==> config.mk <==
export PLATFORM = ihp-sg13g2
export DESIGN_NAME = key_packer
export DESIGN_NICKNAME = d
export VERILOG_FILES = /design/src/rtl/lookup_pkg.sv /design/src/rtl/key_packer.sv
export SDC_FILE = /design/constraint.sdc
export NUM_CORES = 1
export LEC_CHECK = 0
export BUFFER_PORTS_ARGS = -buffer_cell sg13g2_buf_2
export CELL_PAD_IN_SITES_DETAIL_PLACEMENT = 1
export CELL_PAD_IN_SITES_GLOBAL_PLACEMENT = 2
export CORE_MARGIN = 17
export CORE_UTILIZATION = 26
export DETAILED_ROUTE_END_ITERATION = 6
export PLACE_DENSITY = 0.91
export RECOVER_POWER = 50
export SYNTH_ARGS = -nofsm -noshare
export SYNTH_HDL_FRONTEND = slang
export SYNTH_SLANG_ARGS = --single-unit
==> constraint.sdc <==
create_clock -name CLK -period 3.2 [get_ports CLK]
set_clock_uncertainty 0.05 [all_clocks]
set_input_delay 0 -clock CLK [delete_from_list [all_inputs] [get_ports CLK]]
set_output_delay 0 -clock CLK [all_outputs]
set_load 0.1 [all_outputs]
==> src/rtl/lookup_pkg.sv <==
// lookup_pkg: constants shared by the key packer and the lookup2 hash stage
package lookup_pkg;
    localparam int BLOCK_BYTES = 12;
    localparam int KEY_W       = 640;
    localparam logic FILL = 1'b0;
    localparam logic EMIT = 1'b1;
    localparam logic [31:0] GOLDEN_RATIO = 32'h9e3779b9;
    localparam logic [31:0] INIT_SEED    = 32'hdeadbeef;
endpackage

==> src/rtl/key_packer.sv <==
// key_packer: packs a key byte stream into 96-bit k0/k1/k2 blocks for lookup2
// CLK, RST                               clock, synchronous active-high reset
// in_valid/in_ready/in_data/in_last      key byte stream
// out_enable/out_ready                   block handshake towards the hash stage
// out_key/out_last/out_idx/out_len       block, last flag, block index, key length
// err                                    sticky, a key exceeded MAX_BYTES
module key_packer
    import lookup_pkg::*;
#(
    parameter bit LITTLE_ENDIAN = 1'b0,
    parameter int MAX_BYTES     = 80,
    parameter int LEN_W         = 16
) (
    input  logic             CLK,
    input  logic             RST,
    input  logic             in_valid,
    output logic             in_ready,
    input  logic [7:0]       in_data,
    input  logic             in_last,
    output logic             out_enable,
    input  logic             out_ready,
    output logic [KEY_W-1:0] out_key,
    output logic             out_last,
    output logic [3:0]       out_idx,
    output logic [LEN_W-1:0] out_len,
    output logic             err
);
    localparam logic [LEN_W-1:0] MAX_L     = LEN_W'(MAX_BYTES);
    localparam logic [3:0]       LAST_SLOT = 4'(BLOCK_BYTES - 1);
    if (LEN_W < $clog2(MAX_BYTES + 1)) begin : g_len_chk
        $error("key_packer: LEN_W too narrow for MAX_BYTES");
    end
    logic             state;
    logic [3:0]       slot;
    logic [3:0]       idx;
    logic [95:0]      blk;
    logic [95:0]      blk_nxt;
    logic [LEN_W-1:0] len;
    logic             last_r;
    logic             take;
    logic             done;
    assign in_ready   = state == FILL;
    assign take       = in_valid & in_ready;
    assign out_enable = state == EMIT;
    assign done       = out_enable & out_ready;
    assign out_key    = out_enable ? {{(KEY_W - 96){1'b0}}, blk} : '0;
    assign out_last   = out_enable & last_r;
    assign out_idx    = out_enable ? idx : 4'd0;
    assign out_len    = out_last ? len : '0;
    // Lane position: string order fills from bit 95 down; Jenkins order
    // puts byte 0 in the low byte of k0, byte 4 in the low byte of k1, ...
    for (genvar i = 0; i < BLOCK_BYTES; i++) begin : g_lane
        localparam int POS = LITTLE_ENDIAN ? 64 - 32 * (i / 4) + 8 * (i % 4) : 88 - 8 * i;
        assign blk_nxt[POS +: 8] = (take && slot == 4'(i)) ? in_data : blk[POS +: 8];
    end
    always_ff @(posedge CLK) begin
        if (RST) begin
            state  <= FILL;
            slot   <= 4'd0;
            blk    <= '0;
            len    <= '0;
            idx    <= 4'd0;
            err    <= 1'b0;
            last_r <= 1'b0;
        end else if (take) begin
            blk    <= blk_nxt;
            slot   <= slot + 4'd1;
            len    <= &len ? len : len + 1'b1;
            err    <= err | (len >= MAX_L);
            last_r <= in_last;
            if (in_last || slot == LAST_SLOT) state <= EMIT;
        end else if (done) begin
            state <= FILL;
            blk   <= '0;
            slot  <= 4'd0;
            idx   <= last_r ? 4'd0 : idx + 4'd1;
            if (last_r) len <= '0;
        end
    end
endmodule

---- Word-level counts from Yosys, hierarchy flattened ----
Cells that the tools add are included.
storage, ports and cells
  input port bits ......................... 13
  output and inout bits ................... 664
  register bits ........................... 123
operators by class
  $lt $le $gt $ge ......................... 1
  mux-type cells .......................... 27
  bitwise gates (word level) .............. 6
  reductions and logical operators ........ 32
  $add $sub $neg .......................... 3
  equal/unequal tests ..................... 25
operator list
  kind                                                                count
  2-to-1 mux 96 bit                                                   3
  2-to-1 mux 8 bit                                                    12
  2-to-1 mux 16 bit                                                   5
  AND reduction 2 bit                                                 14
  != test 2 x 1 -> 1 bit, second input constant                       13
  adder 16 x 1 -> 16 bit, second input constant                       1
  == test 4 x 3 -> 1 bit, second input constant                       4
  == test 4 bit, second input constant                                4
  greater-or-equal comparator 16 x 7 -> 1 bit, second input constant  1
  2-to-1 mux 4 bit                                                    4
  AND reduction 16 bit                                                1
  logical AND 1 bit                                                   12
  adder 4 x 1 -> 4 bit, second input constant                         2
  == test 4 x 2 -> 1 bit, second input constant                       2
  == test 4 x 1 -> 1 bit, second input constant                       1
  logical NOT 4 bit                                                   1
  nonzero test 2 bit                                                  2
  bitwise AND 1 bit                                                   3
  2-to-1 mux 1 bit                                                    3
  AND reduction 3 bit                                                 1
  != test 2 bit, second input constant                                1
  inverter 1 bit                                                      2
  logical OR 1 bit                                                    1
  bitwise OR 1 bit                                                    1

---- Longest topological paths before layout ----
Gate-level depths: netlist (run 1).
  depth in word-level cells ............... 5
  depth in mapped cells ................... 7
  depth with buffers taken out ............ 4

---- Worst setup path after synthesis (run 1) ----
Ideal clock, no wire load.
  path kind ............................... reg-to-output
  start point ............................. reg state, in the netlist out_enable
  end point ............................... out out_len[10]
  data arrival time ....................... 1.773 ns
  required time ........................... 3.150 ns
  slack ................................... 1.377 ns
  cell stages (with the launch flop) ...... 6
  buffers on the path ..................... 3
  cells stage by stage .................... dfrbpq_1 > buf_4 > and2_1 > buf_1 > buf_1 > and2_1
on the way
  cells in the longest elaborated chain, start to end .. 2
RTL lines
  item                    line              source
  start, declared         key_packer.sv:33  logic state;
  start signal, assigned  key_packer.sv:58  state <= FILL;
  start signal, assigned  key_packer.sv:71  if (in_last || slot == LAST_SLOT) state <= EMIT;
  start signal, assigned  key_packer.sv:73  state <= FILL;
  bitwise AND 1 bit       key_packer.sv:47  assign out_last = out_enable & last_r;
  net out_last            key_packer.sv:23  output logic out_last,
  2-to-1 mux 16 bit       key_packer.sv:49  assign out_len = out_last ? len : '0;
  end, declared           key_packer.sv:25  output logic [LEN_W-1:0] out_len,
The timed path passes the listed nets, and every way through them passes these cells.

---- Final worst setup path (run 1) ----
  start point ............................. reg slot[0]
  end point ............................... reg blk[70]
on the way
  cells in the longest elaborated chain, start to end .. 4
RTL lines
  item                                     line              source
  start, declared                          key_packer.sv:34  logic [3:0] slot;
  start signal, assigned                   key_packer.sv:67  slot <= slot + 4'd1;
  == test 4 x 2 -> 1 bit                   key_packer.sv:54  assign blk_nxt[POS +: 8] = (take && slot == 4'(i)) ? in_data : blk[POS +: 8];
  logical AND 1 bit                        key_packer.sv:54
  != test 2 x 1 -> 1 bit (no source line)  --
  AND reduction 2 bit (no source line)     --
  end signal, assigned                     key_packer.sv:66  blk <= blk_nxt;
  end, declared                            key_packer.sv:36  logic [95:0] blk;
No other way between the ends.
A chain may end at the register's enable or synchronous reset.

==> flow_metrics.tcl, run 1 <==
set metrics [dict create \
    numCtsBuffers 49 \
    maxCapViolCount 0 \
    die_w_um 285 \
    via_count 7576 \
    clk_pin_slew_ps 20 \
    highest_layer "Metal5" \
    power_w 0.00572 \
    core_um2 62600 \
    synth-seq-area-share_pct 36.7 \
    worst-setup-path-type "reg -> reg" \
    synth-simple-area-share_pct 19.6 \
    cts_root_buf "buf_8" \
    first_pass_iters 4 \
    cts.path.max_buffers 3 \
    nNetsFinal 1675 \
    overflow 0 \
    postCtsSetupRepairBufs 0 \
    hold_viol 0 \
    vdd_drop_max_v 0.00216 \
    gp_congestion 0.654 \
    synth.mux.area_fraction_pct 1.55 \
    drv_fanout 1 \
    whs_ps 152 \
    grt_pass1_wl_um 69300 \
    port_buffers 132 \
    avgSynthCellArea_um2 12.2 \
    tap_cells 0 \
    endpoint_kind "flip-flop" \
    p_sw_w 0.00205 \
    die-area_um2 81500 \
    grt_max_degree 17 \
    ys_warn_count 1 \
    pwr-share-seq_pct 37.4 \
    io_pins 677 \
    worstMarginPinSlew_ps 721 \
    power.internal_w 0.00367 \
    pwr-share-clk_pct 36.4 \
    dr_wl_metal3_um 22400 \
    dpl_cell_area_um2 18400 \
    synth-seq-cells 123 \
    combinationalPowerShare_pct 26.2 \
    diodes 0 \
    p_per_area_nw_per_um2 287 \
    fillCellCount 4808 \
    wl_metal2_um 26500 \
    cts_max_level 5 \
    arrival_ps 1960 \
    fmax_mhz 567 \
    initial_core_util_pct 26.3 \
    die_h_um 285 \
    synthCells 1353 \
    status "finished, violations left" \
    drt_iter0_markers 361 \
    fin_crit_sh_pct 55.1 \
    cts_tree "done" \
    cp_max_fo 8 \
    synth_cell_types 34 \
    layout-drive-gt1-share_pct 6.91 \
    hold_class "in -> reg" \
    final_area_um2 19900 \
    min_period_ps 1760 \
    slew_headroom_pct 71.3 \
    layout_setup_ws_ps 1440 \
    p_leak_nw 2560 \
    grt_util_all_layers_pct 7.46 \
    synthToLayoutAreaGrowth_pct 21.3 \
    dp.final_hpwl_um 41800 \
    cts_num_sinks 123 \
    finalSetupViolCount 0 \
    drt_wl_total_um 49600 \
    power.share.switching_pct 35.8 \
    worstSkewPairLatency_ps 380 \
    drc 0 \
    wl_metal4_um 680 \
    wl_per_cell_um 29.8 \
    rsz0062_at_grt "false" \
    startpoint_type "flip-flop" \
    antenna_left 0 \
    viasPerCell 4.55 \
    synth_comb_area_leader "buffers and inverters" \
    setup_tns_ps 0 \
    violations "max-fanout violations" \
    synth-compound-area-share_pct 12.3 \
    synth_xor_area_share_pct 0.530 \
    first_global_vias 8554 \
    required_ps 3400 \
    syn_area_um2 16400 \
    grt_antenna_before_repair 0 \
    slew_viol_final 0 \
    detailedPlace.worstSlack_ps 1400 \
    num_rows 66 \
]
## placed cells by master, fill, tap and decap left out, drive strengths merged
cell type,netlist,layout
nand2,20,20
and2,138,138
a21oi,110,110
o21ai,97,97
inv,8,13
xnor2,3,3
xor2,3,3
nor2b,5,5
mux2,14,14
or2,2,2
or4,2,2
nand2b,6,6
a221oi,6,6
dlygate4sd3,0,13
and3,5,5
nor4,10,10
buf,644,273
tielo,1,544
nor3,15,15
nand3,103,103
nand4,13,13
and4,2,2
tiehi,1,123
nand3b,4,4
a22oi,5,5
dfrbpq,123,123
or3,2,2
nor2,11,11
## worst max-delay path, cell delays in order (launching register included)
cell and delay [ps]:
dfrbpq_1 220, buf_1 190, buf_1 170, nand2b_1 180, nor3_1 570, o21ai_1 140, a21oi_1 110
## power groups by stage
stage / combinational, W / clock, W / sequential (W)
2_1_floorplan: 0.00151 / 0 / 0.00215
3_3_place_gp: 0.00144 / 0 / 0.00216
3_5_place_dp: 0.00144 / 0 / 0.00216
4_1_cts: 0.00145 / 0.00210 / 0.00214
5_1_grt: 0.00155 / 0.00218 / 0.00214
6_report: 0.00150 / 0.00208 / 0.00214
## metal layers
layer	vias to the layer above	track usage, %
Metal1	3939	-
Metal2	3508	17.9
Metal3	124	12.5
Metal4	5	0
Metal5	-	0
## cells in the mapped netlist
cell type,instances,share of area (%)
nand4_1,13,0.86
buf_4,3,0.26
nor3_2,6,0.60
a21oi_2,1,0.088
a221oi_1,6,0.53
and2_1,138,7.6
nor2b_1,5,0.28
nor2_1,11,0.49
or2_1,2,0.11
buf_2,18,0.99
buf_16,1,0.28
nor4_1,4,0.26
and3_1,5,0.39
tielo,1,0.044
dfrbpq_1,123,37
nand2b_1,6,0.33
tiehi,1,0.044
mux2_1,14,1.5
a21oi_1,109,6.0
o21ai_1,97,5.4
or3_1,2,0.15
a22oi_1,5,0.33
nor3_1,9,0.50
nor4_2,6,0.79
xor2_1,3,0.26
xnor2_1,3,0.26
or4_2,1,0.099
and4_1,2,0.18
nand3b_1,4,0.31
nand3_1,103,5.7
nand2_1,20,0.88
or4_1,1,0.088
inv_1,8,0.26
buf_1,622,27
## stage by stage
step,utilization [%],cells
after global placement,29.3,1598
after CTS,32.1,1664
after floorplan,-,2018
after detailed placement,29.3,1598
final,31.9,1665
after global routing,31.9,1665
## sequential cells by signal, indices dropped and copies added, names as in the netlist
signal      count
out_enable      1
err             1
idx             4
blk            96
len            16
slot            4
last_r          1
## path summary, 6_finish.rpt
| check | startpoint | to | slack, ps | depth (start not counted) |
|---|---|---|---|---|
| worst max-delay path | slot[0] | blk[70] | 1440 | 6 |
| worst min-delay path | RST | idx[1] | 150 | 3 |
| worst max register to register | slot[0] | blk[70] | 1440 | 6 |
| worst min register to register | blk[25] | blk[25] | 250 | 2 |
## cell families after synthesis
group                     after synthesis
AOI/OAI and AO/OA                     218
and+or+nand+nor                       338
xor gates and xnor gates                6
DFF                                   123
buffers and inverters                 652
muxes                                  14
other                                   2
## layout make-up
cell class	instances	area, µm²	share of cell area (%)
tie	667	4840	24.3
timing repair buffer	237	1940	9.70
sequential	123	6030	30.2
clock inverter	5	27.2	0.136
clock buffer	49	1500	7.54
multi-input combinational	576	5570	27.9
inverter	8	43.5	0.218
## repair_timing
item                                   4_1_cts  5_1_grt
hold buffers                                12        1
endpoints found under the hold margin       35        3
resized for setup                            0        0
No activity file was read; power rests on OpenSTA's default activity.
==> run 2: changes to the inputs <==
--- a/config.mk
+++ b/config.mk
@@ -9,9 +9,9 @@
 export CELL_PAD_IN_SITES_DETAIL_PLACEMENT = 1
 export CELL_PAD_IN_SITES_GLOBAL_PLACEMENT = 2
 export CORE_MARGIN = 17
-export CORE_UTILIZATION = 26
+export CORE_UTILIZATION = 24
 export DETAILED_ROUTE_END_ITERATION = 6
-export PLACE_DENSITY = 0.91
+export PLACE_DENSITY = 0.85
 export RECOVER_POWER = 50
 export SYNTH_ARGS = -nofsm -noshare
 export SYNTH_HDL_FRONTEND = slang
==> constraint.sdc (replaced) <==
create_clock -name CLK -period 1.7 [get_ports CLK]
set_clock_uncertainty 0.05 [all_clocks]
set_input_delay 0 -clock CLK [delete_from_list [all_inputs] [get_ports CLK]]
set_output_delay 0 -clock CLK [all_outputs]
set_load 0.1 [all_outputs]
==> flow_metrics.tcl, run 2 (synthesis results as in run 1) <==
set metrics [dict create \
    tap_cells 0 \
    cts_tree "done" \
    setup_tns_ps 0 \
    hold_class "in -> reg" \
    startpoint_type "flip-flop" \
    cp_max_fo 8 \
    slew_viol_final 0 \
    numCtsBuffers 49 \
    num_rows 68 \
    worst-setup-path-type "reg -> reg" \
    via_count 7511 \
    antenna_left 0 \
    cts_root_buf "buf_8" \
    reg_top3 "blk x96, len x16" \
    fmax_mhz 634 \
    wl_per_cell_um 29.7 \
    crit_chain "nor2b_1 > buf_4 > buf_2 > buf_1 > nand3_1 > nand3_1 > a21oi_1" \
    cts_num_sinks 123 \
    final_common_cell "tielo" \
    maxCapViolCount 0 \
    worstMarginPinSlew_ps 500 \
    violations "max-fanout violations" \
    fin_util_pct 30.3 \
    gp_congestion 0.654 \
    largest_reg_flops 96 \
    finalSetupViolCount 0 \
    wl_metal4_um 551 \
    p_per_area_nw_per_um2 534 \
    slowest_delay_ps 340 \
    grt_pass1_wl_um 71400 \
    port_buffers 132 \
    drv_fanout 1 \
    io_pins 677 \
    power_w 0.0109 \
    cp_common_cell "nand3_1" \
    final_area_um2 20300 \
    drt_iter0_markers 319 \
    grt_max_degree 17 \
    vdd_drop_max_v 0.0254 \
    dr_wl_metal3_um 22400 \
    diodes 0 \
    rsz0062_at_grt "false" \
    largest_register "blk" \
    required_ps 1890 \
    die_w_um 296 \
    arrival_ps 1770 \
    status "finished, violations left" \
    final_cell_mix "544 x tielo, 138 x buf_1, 129 x and2_1" \
    p_leak_nw 2830 \
    die-area_um2 87500 \
    fin_cells 1683 \
    hold_depth 4 \
    die_h_um 296 \
    layout-drive-gt1-share_pct 10.6 \
    dpl_cell_area_um2 18600 \
    fin_crit_sh_pct 92.8 \
    hold_viol 0 \
    viasPerCell 4.46 \
    nNetsFinal 1693 \
    endpoint_kind "flip-flop" \
    cts_max_level 5 \
    worstSkewPairLatency_ps 360 \
    slew_headroom_pct 80.1 \
    dp.cells 1618 \
    crit_slowest_cell "nand3_1" \
    synthToLayoutAreaGrowth_pct 23.6 \
    first_pass_iters 4 \
    grt_util_all_layers_pct 7.18 \
    clk_pin_slew_ps 20 \
    rr_worst_depth 7 \
    dp.final_hpwl_um 42000 \
    cts.path.max_buffers 3 \
    initial_core_util_pct 24.5 \
    min_period_ps 1580 \
    drc 0 \
    wl_metal2_um 27000 \
    first_global_vias 8514 \
    grt_antenna_before_repair 0 \
    drt_wl_total_um 49900 \
    core_um2 67100 \
    overflow 0 \
]
[run 2: cell types whose count changed in the layout (fill, tap and decap cells not counted), sizes merged]
| cell | before | now |
|---|---|---|
| dlygate4sd3 | 13 | 11 |
| buf | 273 | 293 |
[run 2: area by class of cell]
cell class	instances	area, µm²
multi-input cells	576	5610
repair buffers	255	2270
inverters	8	43.5
clock buffers	49	1500
tie cells	667	4840
flip-flops and latches	123	6030
clock inverters	5	27.2
fillers	5151	46800
[run 2: power breakdown]
| group | internal, W | total (W) | switching (W) |
|---|---|---|---|
| registers | 0.00400 | 0.00403 | 0.0000291 |
| clock network | 0.00279 | 0.00398 | 0.00119 |
| logic | 0.000125 | 0.00284 | 0.00271 |
| total | 0.00692 | 0.0109 | 0.00393 |
[run 2: worst max-delay path, delay by kind of cell, from the launching register on]
family / cells / cell delay, ps
and+or+nand+nor: 3 / 660
buffers and inverters: 3 / 440
DFF: 1 / 200
AOI/OAI and AO/OA: 1 / 90
[run 2: worst paths after layout]
check              from      end  slack (ps)
max          out_enable  blk[79]         120
min          in_data[0]  blk[88]          20
max reg2reg  out_enable  blk[79]         120
min reg2reg         err      err         240
[run 2: layer usage]
layer | up-vias | part of all wire [%] | GRT usage [%]
Metal1 | 3980 | - | -
Metal2 | 3461 | 54 | 17.6
Metal3 | 68 | 45 | 11.7
Metal4 | 2 | 1.1 | 0.0680
Metal5 | - | 0.046 | 0
[run 2: per-stage QoR]
step	setup slack (ps)	hold WS, ps
finish	122	23.6
global route	4.81	51.9
CTS	4.16	32.8
detailed placement	167	138
global placement	207	136
floorplan	177	41.0
[run 2: timing repair]
| item | 4_1_cts | 5_1_grt |
|---|---|---|
| cloned | 0 | 0 |
| hold buffers | 11 | 0 |
| endpoints found under the setup margin | 7 | 30 |
| resized for setup | 7 | 18 |
| hold endpoints to repair | 39 | 0 |
| setup buffers | 0 | 0 |
==> run 3: changes to the inputs <==
--- a/config.mk
+++ b/config.mk
@@ -8,9 +8,11 @@
 export BUFFER_PORTS_ARGS = -buffer_cell sg13g2_buf_2
 export CELL_PAD_IN_SITES_DETAIL_PLACEMENT = 1
 export CELL_PAD_IN_SITES_GLOBAL_PLACEMENT = 2
+export CORE_ASPECT_RATIO = 1.1
 export CORE_MARGIN = 17
 export CORE_UTILIZATION = 24
 export DETAILED_ROUTE_END_ITERATION = 6
+export MAX_ROUTING_LAYER = Metal4
 export PLACE_DENSITY = 0.85
 export RECOVER_POWER = 50
 export SYNTH_ARGS = -nofsm -noshare
==> flow_metrics.tcl, run 3 (synthesis results as in run 1) <==
set metrics [dict create \
    min_period_ps 1570 \
    hold_class "in -> reg" \
    slew_viol_final 0 \
    final_common_cell "tielo" \
    arrival_ps 1750 \
    reg_top3 "blk x96, len x16" \
    cts_tree "done" \
    slowest_delay_ps 270 \
    startpoint_type "flip-flop" \
    clk_pin_slew_ps 20 \
    cp_max_fo 8 \
    via_count 7737 \
    final_cell_mix "544 x tielo, 172 x buf_1, 129 x and2_1" \
    drc 0 \
    synthToLayoutAreaGrowth_pct 24.4 \
    drt_iter0_markers 327 \
    postCtsSetupRepairBufs 0 \
    violations "max-fanout violations" \
    setup_tns_ps 0 \
    cp-startpoint "out_enable" \
    antenna_left 0 \
    status "finished, violations left" \
    grtUsagemetal2_pct 17.5 \
    rr_startpoint "out_enable" \
    viasPerCell 4.56 \
    layout-drive-gt1-share_pct 9.25 \
    fillCellCount 5212 \
    globalRoute.busiestLayer "Metal2" \
    cts_num_sinks 123 \
    core_um2 67800 \
    grt_max_degree 17 \
    initial_core_util_pct 24.2 \
    io_pins 677 \
    fmax_mhz 638 \
    nNetsFinal 1708 \
    detailedPlace.worstSlack_ps 108 \
    hold_viol 0 \
    crit_slowest_cell "nand4_1" \
    cts_max_level 5 \
    largest_reg_flops 96 \
    die_w_um 284 \
    first_pass_iters 4 \
    overflow 0 \
    required_ps 1880 \
    drt_wl_total_um 51200 \
    rsz0062_at_grt "false" \
    grt_pass1_wl_um 71700 \
    die-area_um2 87500 \
    crit_chain "nor2b_1 > buf_1 > buf_1 > nand4_1 > buf_1 > nand3_1 > a21oi_1" \
    gr-usage-metal4_pct 0.0942 \
    fin_crit_sh_pct 92.2 \
    worst-setup-path-type "reg -> reg" \
    worstSkewPairLatency_ps 370 \
    cts.path.max_buffers 3 \
    maxCapViolCount 0 \
    min-delay-start "out_ready" \
    die_h_um 309 \
    gp_congestion 0.871 \
    first_global_vias 8667 \
    cp_common_cell "buf_1" \
    grt_util_all_layers_pct 10.0 \
    port_buffers 132 \
    worstMarginPinSlew_ps 482 \
    r2r_setup_slack_ps 130 \
    largest_register "blk" \
    diodes 0 \
    fin_util_pct 30.2 \
    slew_headroom_pct 80.8 \
    p_leak_nw 2860 \
    endpoint_kind "flip-flop" \
    drv_fanout 1 \
    numCtsBuffers 49 \
    grt_util_metal3_pct 12.0 \
    finalSetupViolCount 0 \
    p_per_area_nw_per_um2 532 \
    grt_antenna_before_repair 0 \
    num_rows 72 \
    wl_per_cell_um 30.2 \
    vdd_drop_max_v 0.0186 \
    tap_cells 0 \
    dp.final_hpwl_um 43500 \
    cts_root_buf "buf_8" \
    layout_setup_ws_ps 133 \
]
==> run 3: cell types whose count changed in the layout (fill, tap and decap cells not counted) <==
cell	change
buf_1	+34
buf_8	+10
a21oi_2	-1
a21oi_1	+1
dfrbpq_2	+1
dlygate4sd3_1	+2
buf_2	-15
buf_4	-16
dfrbpq_1	-1
==> run 3: through the flow <==
| step | cell area, µm² | std cells | total power (W) | hold WS (ps) |
|---|---|---|---|---|
| 2_1_floorplan | 21300 | 2018 | 0.00689 | 41.0 |
| 3_3_place_gp | 18800 | 1631 | 0.00681 | 144 |
| 3_5_place_dp | 18800 | 1631 | 0.00682 | 153 |
| 4_1_cts | 20600 | 1698 | 0.0108 | 182 |
| 5_1_grt | 20500 | 1698 | 0.0112 | 199 |
| 6_report | 20500 | 1698 | 0.0109 | 188 |
==> run 3: where the power goes <==
part / internal [W] / total (W) / switching [W]
logic: 0.000138 / 0.00287 / 0.00273
registers: 0.00400 / 0.00403 / 0.0000299
clock network: 0.00279 / 0.00398 / 0.00118
total: 0.00693 / 0.0109 / 0.00394
==> run 3: cell type report <==
| type | instances | area, µm² | share of cell area, % |
|---|---|---|---|
| clock buffers | 49 | 1500 | 7.35 |
| clock inverters | 5 | 27.2 | 0.133 |
| flip-flops and latches | 123 | 6030 | 29.5 |
| multi-input cells | 576 | 5600 | 27.4 |
| repair buffers | 270 | 2410 | 11.8 |
| inverters | 8 | 43.5 | 0.213 |
| tie cells | 667 | 4840 | 23.7 |
==> run 3: metal layers <==
metal   up-vias  wire length (µm)
Metal5        -                 0
Metal4        0               631
Metal3      111             23100
Metal2     3606             27500
Metal1     4020                 -
==> run 3: path summary, 6_finish.rpt <==
path,end,cells after the start
max reg2reg,blk[7],7
min,out_enable,3
max,blk[7],7
min reg2reg,err,2
==> run 3: timing repair <==
action / in CTS / in global routing
setup endpoints to repair: 12 / 22
gates resized for setup: 5 / 4
endpoints found under the hold margin: 34 / 0
hold buffers: 13 / 0
==> run 3: worst max-delay path, delay by kind of cell (launching register included) <==
kind            cells  cell delay (ps)
compound gates      1               80
buf+inv             3              540
simple gates        3              550
flops               1              210
